`src/rtl/ramb16_s18_arb.sv`:
```
// Two-requester arbiter in front of a 1Kx18 single-port block RAM, with a
// background clear sweep that writes CLR_VAL to every word.
module ramb16_s18_arb #(
    parameter logic [17:0] CLR_VAL   = 18'h0,
    parameter bit          FIXED_PRI = 1'b0
) (
    input  logic        CLK,
    input  logic        RST_N,
    input  logic        CLR,
    output logic        BUSY,
    input  logic        A_REQ,
    input  logic        A_WE,
    input  logic [9:0]  A_ADDR,
    input  logic [15:0] A_DI,
    input  logic [1:0]  A_DIP,
    output logic        A_GNT,
    output logic        A_RVALID,
    output logic [15:0] A_DO,
    output logic [1:0]  A_DOP,
    input  logic        B_REQ,
    input  logic        B_WE,
    input  logic [9:0]  B_ADDR,
    input  logic [15:0] B_DI,
    input  logic [1:0]  B_DIP,
    output logic        B_GNT,
    output logic        B_RVALID,
    output logic [15:0] B_DO,
    output logic [1:0]  B_DOP,
    output logic        RAM_EN,
    output logic        RAM_WE,
    output logic        RAM_SSR,
    output logic [9:0]  RAM_ADDR,
    output logic [15:0] RAM_DI,
    output logic [1:0]  RAM_DIP,
    input  logic [15:0] RAM_DO,
    input  logic [1:0]  RAM_DOP
);

    typedef enum logic {IDLE = 1'b0, CLEAR = 1'b1} state_t;

    state_t      state, state_nxt;
    logic [9:0]  clr_cnt;
    logic        last_b;
    logic        run;
    logic        vld_a_p1, vld_b_p1;
    logic        gnt_a, gnt_b;

    // run holds grants off from reset until the first edge after release,
    // so every output sits at its reset value during that window.
    always_ff @(posedge CLK or negedge RST_N) begin
        if (!RST_N) begin
            state    <= IDLE;
            clr_cnt  <= '0;
            last_b   <= 1'b1;
            run      <= 1'b0;
            vld_a_p1 <= 1'b0;
            vld_b_p1 <= 1'b0;
        end else begin
            run      <= 1'b1;
            state    <= state_nxt;
            if (state == CLEAR)
                clr_cnt <= clr_cnt + 10'd1;
            if (gnt_a || gnt_b)
                last_b <= gnt_b;
            vld_a_p1 <= gnt_a & ~A_WE;
            vld_b_p1 <= gnt_b & ~B_WE;
        end
    end

    always_comb begin
        state_nxt = state;
        gnt_a     = 1'b0;
        gnt_b     = 1'b0;
        RAM_EN    = 1'b0;
        RAM_WE    = 1'b0;
        RAM_ADDR  = '0;
        RAM_DI    = '0;
        RAM_DIP   = '0;
        case (state)
            IDLE: begin
                if (run) begin
                    if (CLR) begin
                        state_nxt = CLEAR;
                    end else begin
                        gnt_a = A_REQ & (~B_REQ | FIXED_PRI | last_b);
                        gnt_b = B_REQ & ~gnt_a;
                    end
                end
            end
            CLEAR: begin
                RAM_EN             = 1'b1;
                RAM_WE             = 1'b1;
                RAM_ADDR           = clr_cnt;
                {RAM_DIP, RAM_DI}  = CLR_VAL;
                if (clr_cnt == 10'd1023)
                    state_nxt = IDLE;
            end
            default: state_nxt = IDLE;
        endcase
        if (gnt_a) begin
            RAM_EN   = 1'b1;
            RAM_WE   = A_WE;
            RAM_ADDR = A_ADDR;
            RAM_DI   = A_DI;
            RAM_DIP  = A_DIP;
        end else if (gnt_b) begin
            RAM_EN   = 1'b1;
            RAM_WE   = B_WE;
            RAM_ADDR = B_ADDR;
            RAM_DI   = B_DI;
            RAM_DIP  = B_DIP;
        end
    end

    // RAM outputs are shared; RVALID tells each side when they are its own.
    assign RAM_SSR  = 1'b0;
    assign BUSY     = (state == CLEAR);
    assign A_GNT    = gnt_a;
    assign B_GNT    = gnt_b;
    assign A_RVALID = vld_a_p1;
    assign B_RVALID = vld_b_p1;
    assign A_DO     = RAM_DO;
    assign A_DOP    = RAM_DOP;
    assign B_DO     = RAM_DO;
    assign B_DOP    = RAM_DOP;

endmodule

```
`config.mk`:
```
export PLATFORM = ihp-sg13g2
export DESIGN_NAME = ramb16_s18_arb
export DESIGN_NICKNAME = d
export VERILOG_FILES = /design/src/rtl/ramb16_s18_arb.sv
export SDC_FILE = /design/constraint.sdc
export NUM_CORES = 1
export LEC_CHECK = 0
export BUFFER_PORTS_ARGS = -buffer_cell sg13g2_buf_2
export CAP_MARGIN = 20
export CORE_ASPECT_RATIO = 1.25
export CORE_MARGIN = 20
export CORE_UTILIZATION = 33
export DETAILED_ROUTE_END_ITERATION = 8
export HOLD_SLACK_MARGIN = 0.02
export PLACE_DENSITY = 0.78
export REMOVE_ABC_BUFFERS = 1
export SLEW_MARGIN = 30
export SYNTH_ARGS = -nofsm -noshare
export SYNTH_HDL_FRONTEND = slang
export SYNTH_SLANG_ARGS = --single-unit
```
`constraint.sdc`:
```
create_clock -name CLK -period 0.9 [get_ports CLK]
set_input_delay 0 -clock CLK [delete_from_list [all_inputs] [get_ports CLK]]
set_output_delay 0 -clock CLK [all_outputs]
set_load 0.005 [all_outputs]
```
-- Word-level counts from Yosys, hierarchy flattened
Cells that the tools add are included.
- add/sub/neg operators: 1
- equality and inequality tests: 1
- mux-type cells: 22
- bitwise gates (word level): 10
- reductions and logical operators: 1
- operator list (kind ; number):
    two-way mux 16 bit ; 2
    two-way mux 10 bit ; 3
    two-way mux 1 bit ; 14
    adder 10 x 1 -> 10 bit, second input constant ; 1
    == test 10 bit, second input constant ; 1
    inverter 1 bit ; 5
    bitwise AND 1 bit ; 4
    two-way mux 2 bit ; 2
    case mux 1 bit (2 select lines) ; 1
    logical OR 1 bit ; 1
    OR 1 bit ; 1
- flip-flop bits (word level): 15
- input port bits: 81
- output and inout bits: 72
- word-level logic and storage cells: 41

-- Longest topological paths before layout
Gate-level depths: netlist (run 1).
- word-level depth: 10
- gate-level depth with buffers: 7
- gate-level depth less buffers: 4

-- Least setup slack after synthesis (run 1)
OpenSTA, ideal clock, no wires.
- kind: register to register
- start: register state, in the netlist BUSY
- end: register clr_cnt[9]
- setup time: 0.123 ns
- arrival: 0.847 ns
- data required time: 0.777 ns
- path slack: -0.069 ns
- stages on the path, launching flop included: 6
- path buffers: 1
- period minus slack after synthesis: 0.969 ns
- cell sequence: dfrbpq_1 > buf_8 > nand4_1 > nor3_2 > nand3_1 > xnor2_1
- RTL lines (what ; RTL line ; RTL):
    start, declared ; 41 ; state_t state, state_nxt;
    start signal, assigned ; 60 ; state <= state_nxt;
    end signal, assigned ; 62 ; clr_cnt <= clr_cnt + 10'd1;
    end, declared ; 42 ; logic [9:0] clr_cnt;

-- Worst setup path after layout (run 1)
- start: register state, in the netlist BUSY
- end: output port RAM_DI[12]
- word-level cells in the longest chain between the ends: 3
- elaborated cells on any way between the ends: 4
- RTL lines (what ; RTL line ; RTL):
    two-way mux 1 bit ; 79 ; case (state)
    two-way mux 16 bit ; 106 ; end else if (gnt_b) begin
    two-way mux 16 bit * ; 100 ; if (gnt_a) begin
    end, declared ; 33 ; output logic [15:0] RAM_DI,
Mark *: on every way between the ends. The rest lies on a longest branch, timed or not.

==> results.sh, run 1 <==
export IMPL_final_min_clock_period_ns=1.04
export IMPL_gr_max_usage_layer="Metal2"
export IMPL_synth_area_leaders="dfrbpq_1 (34%), a22oi_1 (15%), buf_1 (13%)"
export IMPL_yosysMostFrequentCell="buf_1"
export IMPL_ys_seq_area_share_pct=34.5
export IMPL_clkLatencyLatePin_ns=0.18
export IMPL_finalClockSkew_ns=0.00246
export IMPL_row_count=23
export IMPL_groute_usage_overall_pct=7.79
export IMPL_synth_comb_area_leader="buffers and inverters"
export IMPL_synth_top_area_share_pct=34.5
export IMPL_reg2reg_setup_slack_ns=-0.11
export IMPL_cp_max_fo=7
export IMPL_period_share_pct=116
export IMPL_place_port_buffers=97
export IMPL_hold_class="in2async"
export IMPL_cts_buffer_depth=2
export IMPL_grt_max_degree=9
export IMPL_initial_utilization_pct=34.3
export IMPL_grt_overflow=0
export IMPL_setup_viol=40
export IMPL_rsz0062_at_grt="true"
export IMPL_timing_critical_path_to_type="output pin"
export IMPL_via_per_inst=5.21
export IMPL_core_um2=6220
export IMPL_synthFlopType="dfrbpq_1"
export IMPL_cts_sinks=15
export IMPL_ios=153
export IMPL_ant_nets=0
export IMPL_clockPowerShare_pct=15.6
export IMPL_syn_inst=166
export IMPL_gp_congestion=0.615
export IMPL_power_leakage_nw=196
export IMPL_switchingPower_mw=0.556
export IMPL_cts_buffers_inserted=5
export IMPL_wl_per_cell_um=30.0
export IMPL_grt_use_metal4_pct=0.163
export IMPL_power_frac_seq_pct=52.7
export IMPL_grt_pass1_wl_um=12000
export IMPL_pwr_share_comb_pct=31.7
export IMPL_crit_slowest_cell="and4_2"
export IMPL_drive_gt1_share_pct=44.2
export IMPL_final_util_pct=55.9
export IMPL_worst_ir_drop_vdd_uv=6170
export IMPL_fin_nets=367
export IMPL_power_density_nw_per_um2=664
export IMPL_switching_share_pct=24.1
export IMPL_area_delta_synth_final_pct=62.8
export IMPL_clkTransAtPathRegs_ns=0.04
export IMPL_cp_common_cell="buf_2"
export IMPL_intPower_mw=1.75
export IMPL_drtIter0Drc=72
export IMPL_antenna_cells=0
export IMPL_synth_seq_cells=15
export IMPL_use_metal2_pct=18.1
export IMPL_avgSynthCellArea_um2=12.9
export IMPL_drt_wl_total_um=8540
export IMPL_path_cells="nor2_2 > and4_2 > buf_8 > buf_2 > a22oi_1 > inv_1 > buf_2"
export IMPL_max_stage_delay_ns=0.23
export IMPL_grt_pass1_vias=1550
export IMPL_drv_fanout=0
export IMPL_hold_viol_final=0
export IMPL_ctsRootBufferMaster="buf_4"
export IMPL_arrival_ns=1.04
export IMPL_required_ns=0.90
export IMPL_violations="negative setup slack"
export IMPL_worst_slack_ns=-0.143
export IMPL_grt_antenna_before_repair=0
export IMPL_synth_compound_area_share_pct=19.9
export IMPL_maxCapViolCount=0
export IMPL_hpwlAfterDp_um=6130
export IMPL_fillers=380
export IMPL_h_tree_depth=2
export IMPL_cts_tree="built"
export IMPL_yosys_area_share_simple_pct=10.2
export IMPL_synthTopCellsByCount="buf_1 (37), a22oi_1 (29), inv_1 (29)"
export IMPL_vias=1484
export IMPL_dieWidth_um=112
export IMPL_slew_headroom_pct=93.9
export IMPL_die_height_um=130
export IMPL_crit_type="reg2out"
export IMPL_route_detailed_drc=0
export IMPL_die_area_um2=14500
export IMPL_synth_cell_area_um2=2130
export IMPL_setup_worst_path_start_class="register"
export IMPL_fmax_ghz=0.959
export IMPL_outcome="complete, but fails checks"
export IMPL_slew_viol_final=0
export IMPL_synth_mux_area_share_pct=0
export IMPL_use_metal3_pct=13.3
export IMPL_synth_area_leader_cell="dfrbpq_1"
export IMPL_taps=0
export IMPL_yosys_warnings=1
export IMPL_setup_tns_ns=-3.75
export IMPL_tightest_slew_ns=0.154
export IMPL_dr_pass1_iters=4
export IMPL_synth_xor_area_share_pct=6.81
export IMPL_ys_types=22
==> layer usage <==
metal   share of wire, %  wire [um]
Metal5              0.57         49
Metal4              0.89         76
Metal3                47       4030
Metal2                51       4390
==> placed cells by master, fill, tap and decap left out, types with 2 or more instances in the layout <==
cell type      count
buf_4              8
buf_1             24
nand3_1            4
buf_8              8
nor2b_1            3
nand2_1            6
nand4_1            2
a22oi_1           29
o21ai_1           11
inv_1             30
dlygate4sd3_1     21
buf_2            103
dfrbpq_2           2
xnor2_1            9
nor2_2             2
dfrbpq_1          13
==> state kept, by name, indices dropped and copies added (netlist names) <==
| register | count |
|---|---|
| clr_cnt | 10 |
| A_RVALID | 1 |
| B_RVALID | 1 |
| BUSY | 1 |
| last_b | 1 |
| run | 1 |
==> final cells by class <==
class / count / area (um^2) / area share (%)
Sequential cell: 15 / 738 / 21.3
Clock buffer: 5 / 72.6 / 2.09
Clock inverter: 1 / 5.44 / 0.157
Inverter: 29 / 158 / 4.55
Timing Repair Buffer: 159 / 1680 / 48.5
Multi-Input combinational cell: 74 / 800 / 23.0
Tie cell: 2 / 14.5 / 0.418
==> worst max-delay path: cells and delay by family (launching register included) <==
family | cells | cell delay [ns]
and+or+nand+nor | 2 | 0.30
AOI/OAI and AO/OA | 1 | 0.07
DFF | 1 | 0.19
buffers and inverters | 4 | 0.29
==> power by group through the flow <==
stage | clock network [mW] | logic, mW | registers, mW
after floorplan | 0 | 0.243 | 1.23
after CTS | 0.367 | 0.702 | 1.21
after global routing | 0.391 | 0.793 | 1.23
after global placement | 0 | 0.579 | 1.22
after detailed placement | 0 | 0.599 | 1.22
final | 0.359 | 0.732 | 1.22
==> per-stage QoR <==
| step | hold WS [ns] | setup WS, ns | cell area (um^2) | total power [mW] | std cells |
|---|---|---|---|---|---|
| floorplan | 0 | -0.186 | 1690 | 1.47 | 120 |
| global placement | 0.000389 | 0.00176 | 2830 | 1.80 | 242 |
| detailed placement | 0.000389 | -0.0504 | 2830 | 1.82 | 242 |
| CTS | 0.0524 | -0.145 | 3430 | 2.28 | 283 |
| global route | 0.0492 | -0.201 | 3470 | 2.41 | 285 |
| finish | 0.0503 | -0.143 | 3470 | 2.31 | 285 |
==> path summary, 6_finish.rpt <==
check | start | to | depth (start not counted)
setup / recovery | BUSY$_DFF_PN0_ | RAM_DI[12] | 7
hold / removal | RST_N | last_b$_DFFE_PN1P_ | 1
setup reg to reg | last_b$_DFFE_PN1P_ | last_b$_DFFE_PN1P_ | 10
hold reg to reg | clr_cnt[6]$_DFFE_PN0P_ | clr_cnt[6]$_DFFE_PN0P_ | 1
max in group asynchronous | RST_N | clr_cnt[6]$_DFFE_PN0P_ | 2
min in group CLK | B_REQ | last_b$_DFFE_PN1P_ | 4
==> cells by family after synthesis <==
group                  count (synthesis)
flip-flops                            15
buffers and inverters                 75
AND/OR/NAND/NOR                       23
AO/OA/AOI/OAI                         41
XOR/XNOR                              10
other                                  2
==> repair_timing <==
| item | CTS | global route |
|---|---|---|
| hold buffers | 21 | 0 |
| endpoints found under the hold margin | 39 | 0 |
| setup endpoints to repair | 38 | 41 |
| setup buffers | 14 | 3 |
| pin swaps | 12 | 10 |
| gates resized for setup | 14 | 6 |
Note: power is estimated with default switching activity, not from simulation.
==> run 2, diff against run 1 <==
--- a/config.mk
+++ b/config.mk
@@ -16,2 +16,3 @@
 export REMOVE_ABC_BUFFERS = 1
+export SKIP_CTS_REPAIR_TIMING = 1
 export SLEW_MARGIN = 30
==> constraint.sdc (replaced) <==
create_clock -name CLK -period 0.9 [get_ports CLK]
set_input_delay 0.09 -clock CLK [delete_from_list [all_inputs] [get_ports CLK]]
set_output_delay 0.09 -clock CLK [all_outputs]
set_load 0.005 [all_outputs]
==> run 2 against run 1 <==
Compared with the run above:
- the flow still finishes with violations (negative setup slack)
- sequential share of layout area increased by 2.3 points
- combinational power down 18%
- die area did not move
- hold slack got worse by 0.026 ns
- via count shrank 9.6%
- count of clock-buffer cells in the layout stayed put
- clock skew is 0.00070 ns lower
- critical endpoint is now RAM_DI[5]
- largest cell class unchanged
- highest routed layer unchanged
==> results.sh, run 2 (same netlist as run 1, synthesis figures left out) <==
export IMPL_hold_viol_final=0
export IMPL_power_density_nw_per_um2=699
export IMPL_final_common_cell="buf_2"
export IMPL_wl_per_cell_um=28.6
export IMPL_groute_usage_overall_pct=6.37
export IMPL_final_cell_mix="buf_2 (102), inv_1 (30), a22oi_1 (29), buf_1 (18), dfrbpq_1 (14)"
export IMPL_use_metal2_pct=12.7
export IMPL_ctsRootBufferMaster="buf_4"
export IMPL_period_share_pct=127
export IMPL_clkTransAtPathRegs_ns=0.03
export IMPL_worst_ir_drop_vdd_uv=8750
export IMPL_arrival_ns=1.05
export IMPL_ios=153
export IMPL_taps=0
export IMPL_cts_buffers_inserted=5
export IMPL_drtIter0Drc=77
export IMPL_required_ns=0.81
export IMPL_setup_tns_ns=-6.86
export IMPL_cts_sinks=15
export IMPL_vias=1342
export IMPL_finalClockSkew_ns=0.00176
export IMPL_grt_pass1_vias=1325
export IMPL_power_mw=2.18
export IMPL_fin_cells=256
export IMPL_power_leakage_nw=216
export IMPL_largest_register_ffs=10
export IMPL_slew_headroom_pct=94.4
export IMPL_clkLatencyLatePin_ns=0.19
export IMPL_grt_antenna_before_repair=0
export IMPL_drive_gt1_share_pct=48.0
export IMPL_dp_cells=244
export IMPL_row_count=23
export IMPL_hpwlAfterDp_um=6220
export IMPL_drv_fanout=0
export IMPL_violations="negative setup slack"
export IMPL_tightest_slew_ns=0.140
export IMPL_crit_type="reg2out"
export IMPL_via_per_inst=5.24
export IMPL_rsz0062_at_grt="true"
export IMPL_outcome="complete, but fails checks"
export IMPL_final_min_clock_period_ns=1.14
export IMPL_ant_nets=0
export IMPL_fin_nets=338
export IMPL_setup_viol=36
export IMPL_fillers=388
export IMPL_antenna_cells=0
export IMPL_cts_buffer_depth=2
export IMPL_cts_tree="built"
export IMPL_maxCapViolCount=0
export IMPL_top_register="clr_cnt"
export IMPL_grt_pass1_wl_um=9660
export IMPL_use_metal3_pct=12.6
export IMPL_core_um2=6220
export IMPL_worst_slack_ns=-0.239
export IMPL_area_delta_synth_final_pct=46.3
export IMPL_pre_cts_ws_ns=-0.107
export IMPL_place_port_buffers=97
export IMPL_timing_critical_path_to_type="output pin"
export IMPL_hold_class="in2reg"
export IMPL_gp_congestion=0.610
export IMPL_route_detailed_drc=0
export IMPL_gr_max_usage_layer="Metal2"
export IMPL_grt_overflow=0
export IMPL_setup_worst_path_start_class="register"
export IMPL_initial_utilization_pct=34.3
export IMPL_dr_pass1_iters=4
export IMPL_dieWidth_um=112
export IMPL_drt_wl_total_um=7330
export IMPL_whs_ns=0.0240
export IMPL_die_area_um2=14500
export IMPL_grt_max_degree=9
export IMPL_h_tree_depth=2
export IMPL_slew_viol_final=0
export IMPL_cp_max_fo=8
export IMPL_grt_use_metal4_pct=0
export IMPL_die_height_um=130
export IMPL_fmax_ghz=0.878
-- run 2: cell count changes in the layout (fill, tap and decap cells not counted) --
cell and delta:
buf_4 -3, dlygate4sd3_1 -21, buf_1 -6, dfrbpq_1 +1, buf_2 -1, dfrbpq_2 -1, buf_16 +2
-- run 2: worst paths after layout --
| path | startpoint | end | slack [ns] | cells after the start |
|---|---|---|---|---|
| max | last_b$_DFFE_PN1P_ | RAM_DI[5] | -0.24 | 7 |
| min | A_WE | A_RVALID$_DFF_PN0_ | 0.02 | 2 |
| max reg2reg | BUSY$_DFF_PN0_ | clr_cnt[8]$_DFFE_PN0P_ | -0.08 | 7 |
| min reg2reg | clr_cnt[6]$_DFFE_PN0P_ | clr_cnt[6]$_DFFE_PN0P_ | 0.29 | 1 |
| max in group asynchronous | RST_N | A_RVALID$_DFF_PN0_ | 0.54 | 2 |
| min in group asynchronous | RST_N | BUSY$_DFF_PN0_ | 0.15 | 1 |
-- run 2: final cells by class --
| type | count | area, um^2 | area share [%] |
|---|---|---|---|
| Clock inverter | 1 | 5.44 | 0.174 |
| Inverter | 29 | 158 | 5.06 |
| Clock buffer | 5 | 72.6 | 2.32 |
| Multi-Input combinational cell | 74 | 800 | 25.6 |
| Timing Repair Buffer | 130 | 1340 | 42.8 |
| Tie cell | 2 | 14.5 | 0.465 |
| Sequential cell | 15 | 737 | 23.6 |
-- run 2: power breakdown --
group          switching [mW]  internal (mW)
logic                   0.270          0.331
clock network           0.159          0.206
registers              0.0723           1.14
total                   0.502           1.68
-- run 2: metal layers --
| metal | part of all wire, % | up-vias | routed length, um |
|---|---|---|---|
| Metal2 | 45 | 614 | 3280 |
| Metal3 | 54 | 24 | 3930 |
| Metal1 | - | 699 | - |
| Metal4 | 1.2 | 5 | 87 |
| Metal5 | 0.46 | - | 34 |
-- run 2: worst max-delay path, stage by stage (launching register included) --
cell and delay (ns):
dfrbpq_1 0.19, nand2b_1 0.08, and4_1 0.19, buf_8 0.10, buf_2 0.10, a22oi_1 0.08
inv_1 0.04, buf_2 0.08
-- run 2: through the flow --
step | util [%] | instance area, um^2
3_3_place_gp | 46.3 | 2880
6_report | 50.2 | 3120
3_5_place_dp | 46.3 | 2880
5_1_grt | 50.2 | 3120
2_1_floorplan | - | 1690
4_1_cts | 47.6 | 2960
==> run 3, diff against run 2 <==
CORE_MARGIN = unset   (was 20)
PLACE_DENSITY = 0.85   (was 0.78)
==> run 3 against run 2 <==
Compared with the run above:
- first-iteration DRC count increased by 53%
- non-clock buffer count increased by 7
- cell area increased by 4.5%
- sequential cell count unchanged
- largest cell class unchanged
- register-to-register slack improved by 0.07 ns
- die area decreased by 8.1%
- clock power decreased by 2%
- wire length increased by 4.7%
- sequential power about the same
- worst setup slack got worse by 0.070 ns
- combinational power increased by 5.0%
- global-route usage increased by 0.22 points
- the flow still finishes with violations (negative setup slack)
==> results.sh, run 3 (same netlist as run 1, synthesis figures left out) <==
export IMPL_whs_ns=0.152
export IMPL_grt_use_metal4_pct=0
export IMPL_fmax_ghz=0.827
export IMPL_dr_pass1_iters=4
export IMPL_pre_cts_ws_ns=-0.146
export IMPL_cts_sinks=15
export IMPL_r2r_end="A_RVALID$_DFF_PN0_"
export IMPL_ant_nets=0
export IMPL_reg2regPathDepth=6
export IMPL_finalClockSkew_ns=0.00261
export IMPL_required_ns=0.81
export IMPL_initial_utilization_pct=34.3
export IMPL_slew_headroom_pct=92.5
export IMPL_clkTransAtPathRegs_ns=0.04
export IMPL_worst_slack_ns=-0.309
export IMPL_die_area_um2=13400
export IMPL_clkLatencyLatePin_ns=0.18
export IMPL_multi_input_area_um2=800
export IMPL_grt_max_degree=9
export IMPL_cp_num_cells=7
export IMPL_violations="negative setup slack"
export IMPL_use_metal3_pct=13.9
export IMPL_regArea_um2=738
export IMPL_ctsRootBufferMaster="buf_4"
export IMPL_grt_pass1_wl_um=9450
export IMPL_power_density_nw_per_um2=674
export IMPL_dr_wl_metal4_um=215
export IMPL_maxCapViolCount=0
export IMPL_setup_tns_ns=-7.75
export IMPL_use_metal2_pct=12.0
export IMPL_final_min_clock_period_ns=1.21
export IMPL_endpoint="RAM_ADDR[1]"
export IMPL_slew_viol_final=0
export IMPL_antenna_cells=0
export IMPL_taps=0
export IMPL_hold_class="in2async"
export IMPL_top_register="clr_cnt"
export IMPL_via_per_inst=5.51
export IMPL_period_share_pct=134
export IMPL_drv_fanout=0
export IMPL_setup_worst_path_start_class="register"
export IMPL_groute_usage_overall_pct=6.59
export IMPL_crit_family="buffers and inverters"
export IMPL_die_height_um=125
export IMPL_fillers=350
export IMPL_final_common_cell="buf_2"
export IMPL_cts_tree="built"
export IMPL_timing_critical_path_to_type="output pin"
export IMPL_power_mw=2.20
export IMPL_startpoint="last_b$_DFFE_PN1P_"
export IMPL_power_leakage_nw=215
export IMPL_wl_per_cell_um=29.2
export IMPL_path_cells="nand2b_1 > and4_1 > buf_8 > buf_4 > a22oi_1 > o21ai_1 > buf_2"
export IMPL_grt_antenna_before_repair=0
export IMPL_final_util_pct=52.5
export IMPL_h_tree_depth=2
export IMPL_gp_congestion=0.540
export IMPL_max_stage_delay_ns=0.20
export IMPL_wl_metal2_um=3170
export IMPL_dieWidth_um=107
export IMPL_reg2reg_setup_slack_ns=-0.01
export IMPL_cts_buffer_depth=2
export IMPL_place_port_buffers=97
export IMPL_cts_buffers_inserted=5
export IMPL_grt_overflow=0
export IMPL_gr_max_usage_layer="Metal3"
export IMPL_vias=1450
export IMPL_grt_pass1_vias=1353
export IMPL_wl_metal3_um=4250
export IMPL_area_delta_synth_final_pct=53.0
export IMPL_outcome="complete, but fails checks"
export IMPL_rsz0062_at_grt="true"
export IMPL_drtIter0Drc=118
export IMPL_arrival_ns=1.12
export IMPL_worst_ir_drop_vdd_uv=20300
export IMPL_route_detailed_drc=0
export IMPL_cp_max_fo=8
export IMPL_drive_gt1_share_pct=47.5
export IMPL_crit_type="reg2out"
export IMPL_path_buf_inv=3
export IMPL_tightest_slew_ns=0.189
export IMPL_hpwlAfterDp_um=5980
export IMPL_drt_wl_total_um=7670
export IMPL_row_count=23
export IMPL_setup_viol=34
export IMPL_final_cell_mix="buf_2 (97), inv_1 (30), a22oi_1 (29), buf_1 (22), dfrbpq_1 (13)"
export IMPL_hold_viol_final=0
export IMPL_largest_register_ffs=10
export IMPL_r2r_start="last_b$_DFFE_PN1P_"
export IMPL_ios=153
export IMPL_fin_nets=345
export IMPL_crit_slowest_cell="and4_1"
export IMPL_core_um2=6220
## run 3: how the worst min path moves through the flow
| stage | cells after the start | endpoint | slack [ns] |
|---|---|---|---|
| after CTS | 2 | B_RVALID$_DFF_PN0_ | 0.02 |
| after floorplan | 1 | A_RVALID$_DFF_PN0_ | 0.14 |
| after global placement | 0 | B_DOP[0] | 0.18 |
| after detailed placement | 0 | B_DOP[0] | 0.18 |
| final | 1 | BUSY$_DFF_PN0_ | 0.15 |
| after global routing | 1 | run$_DFF_PN0_ | 0.14 |
## run 3: where the power goes
group          total, mW  internal (mW)  switching [mW]
Sequential          1.21           1.15          0.0659
Combinational      0.631          0.341           0.290
Clock              0.359          0.206           0.153
Total               2.20           1.69           0.509
## run 3: worst reg2reg max path: cells and delay by family, from the launching register on
| kind | cells | stage delay [ns] |
|---|---|---|
| buffers and inverters | 3 | 0.24 |
| AND/OR/NAND/NOR | 3 | 0.38 |
| flip-flops | 1 | 0.19 |
## run 3: through the flow
stage                     cell area, um^2  instances
final                                3260        263
after global routing                 3260        263
after CTS                            2970        256
after detailed placement             2890        250
after global placement               2890        250
after floorplan                      1690        120
## run 3: area by class of cell
class                      instances  area share, %
tie                                2          0.445
clock inverter                     1          0.167
clock buffer                       5           2.22
multi-input combinational         74           24.5
inverter                          29           4.84
sequential                        15           22.6
timing repair buffer             137           45.2
## run 3: routing by layer
layer	vias up	share of wire, %
Metal5	-	0.44
Metal3	66	55
Metal2	664	41
Metal4	5	2.8
Metal1	715	-
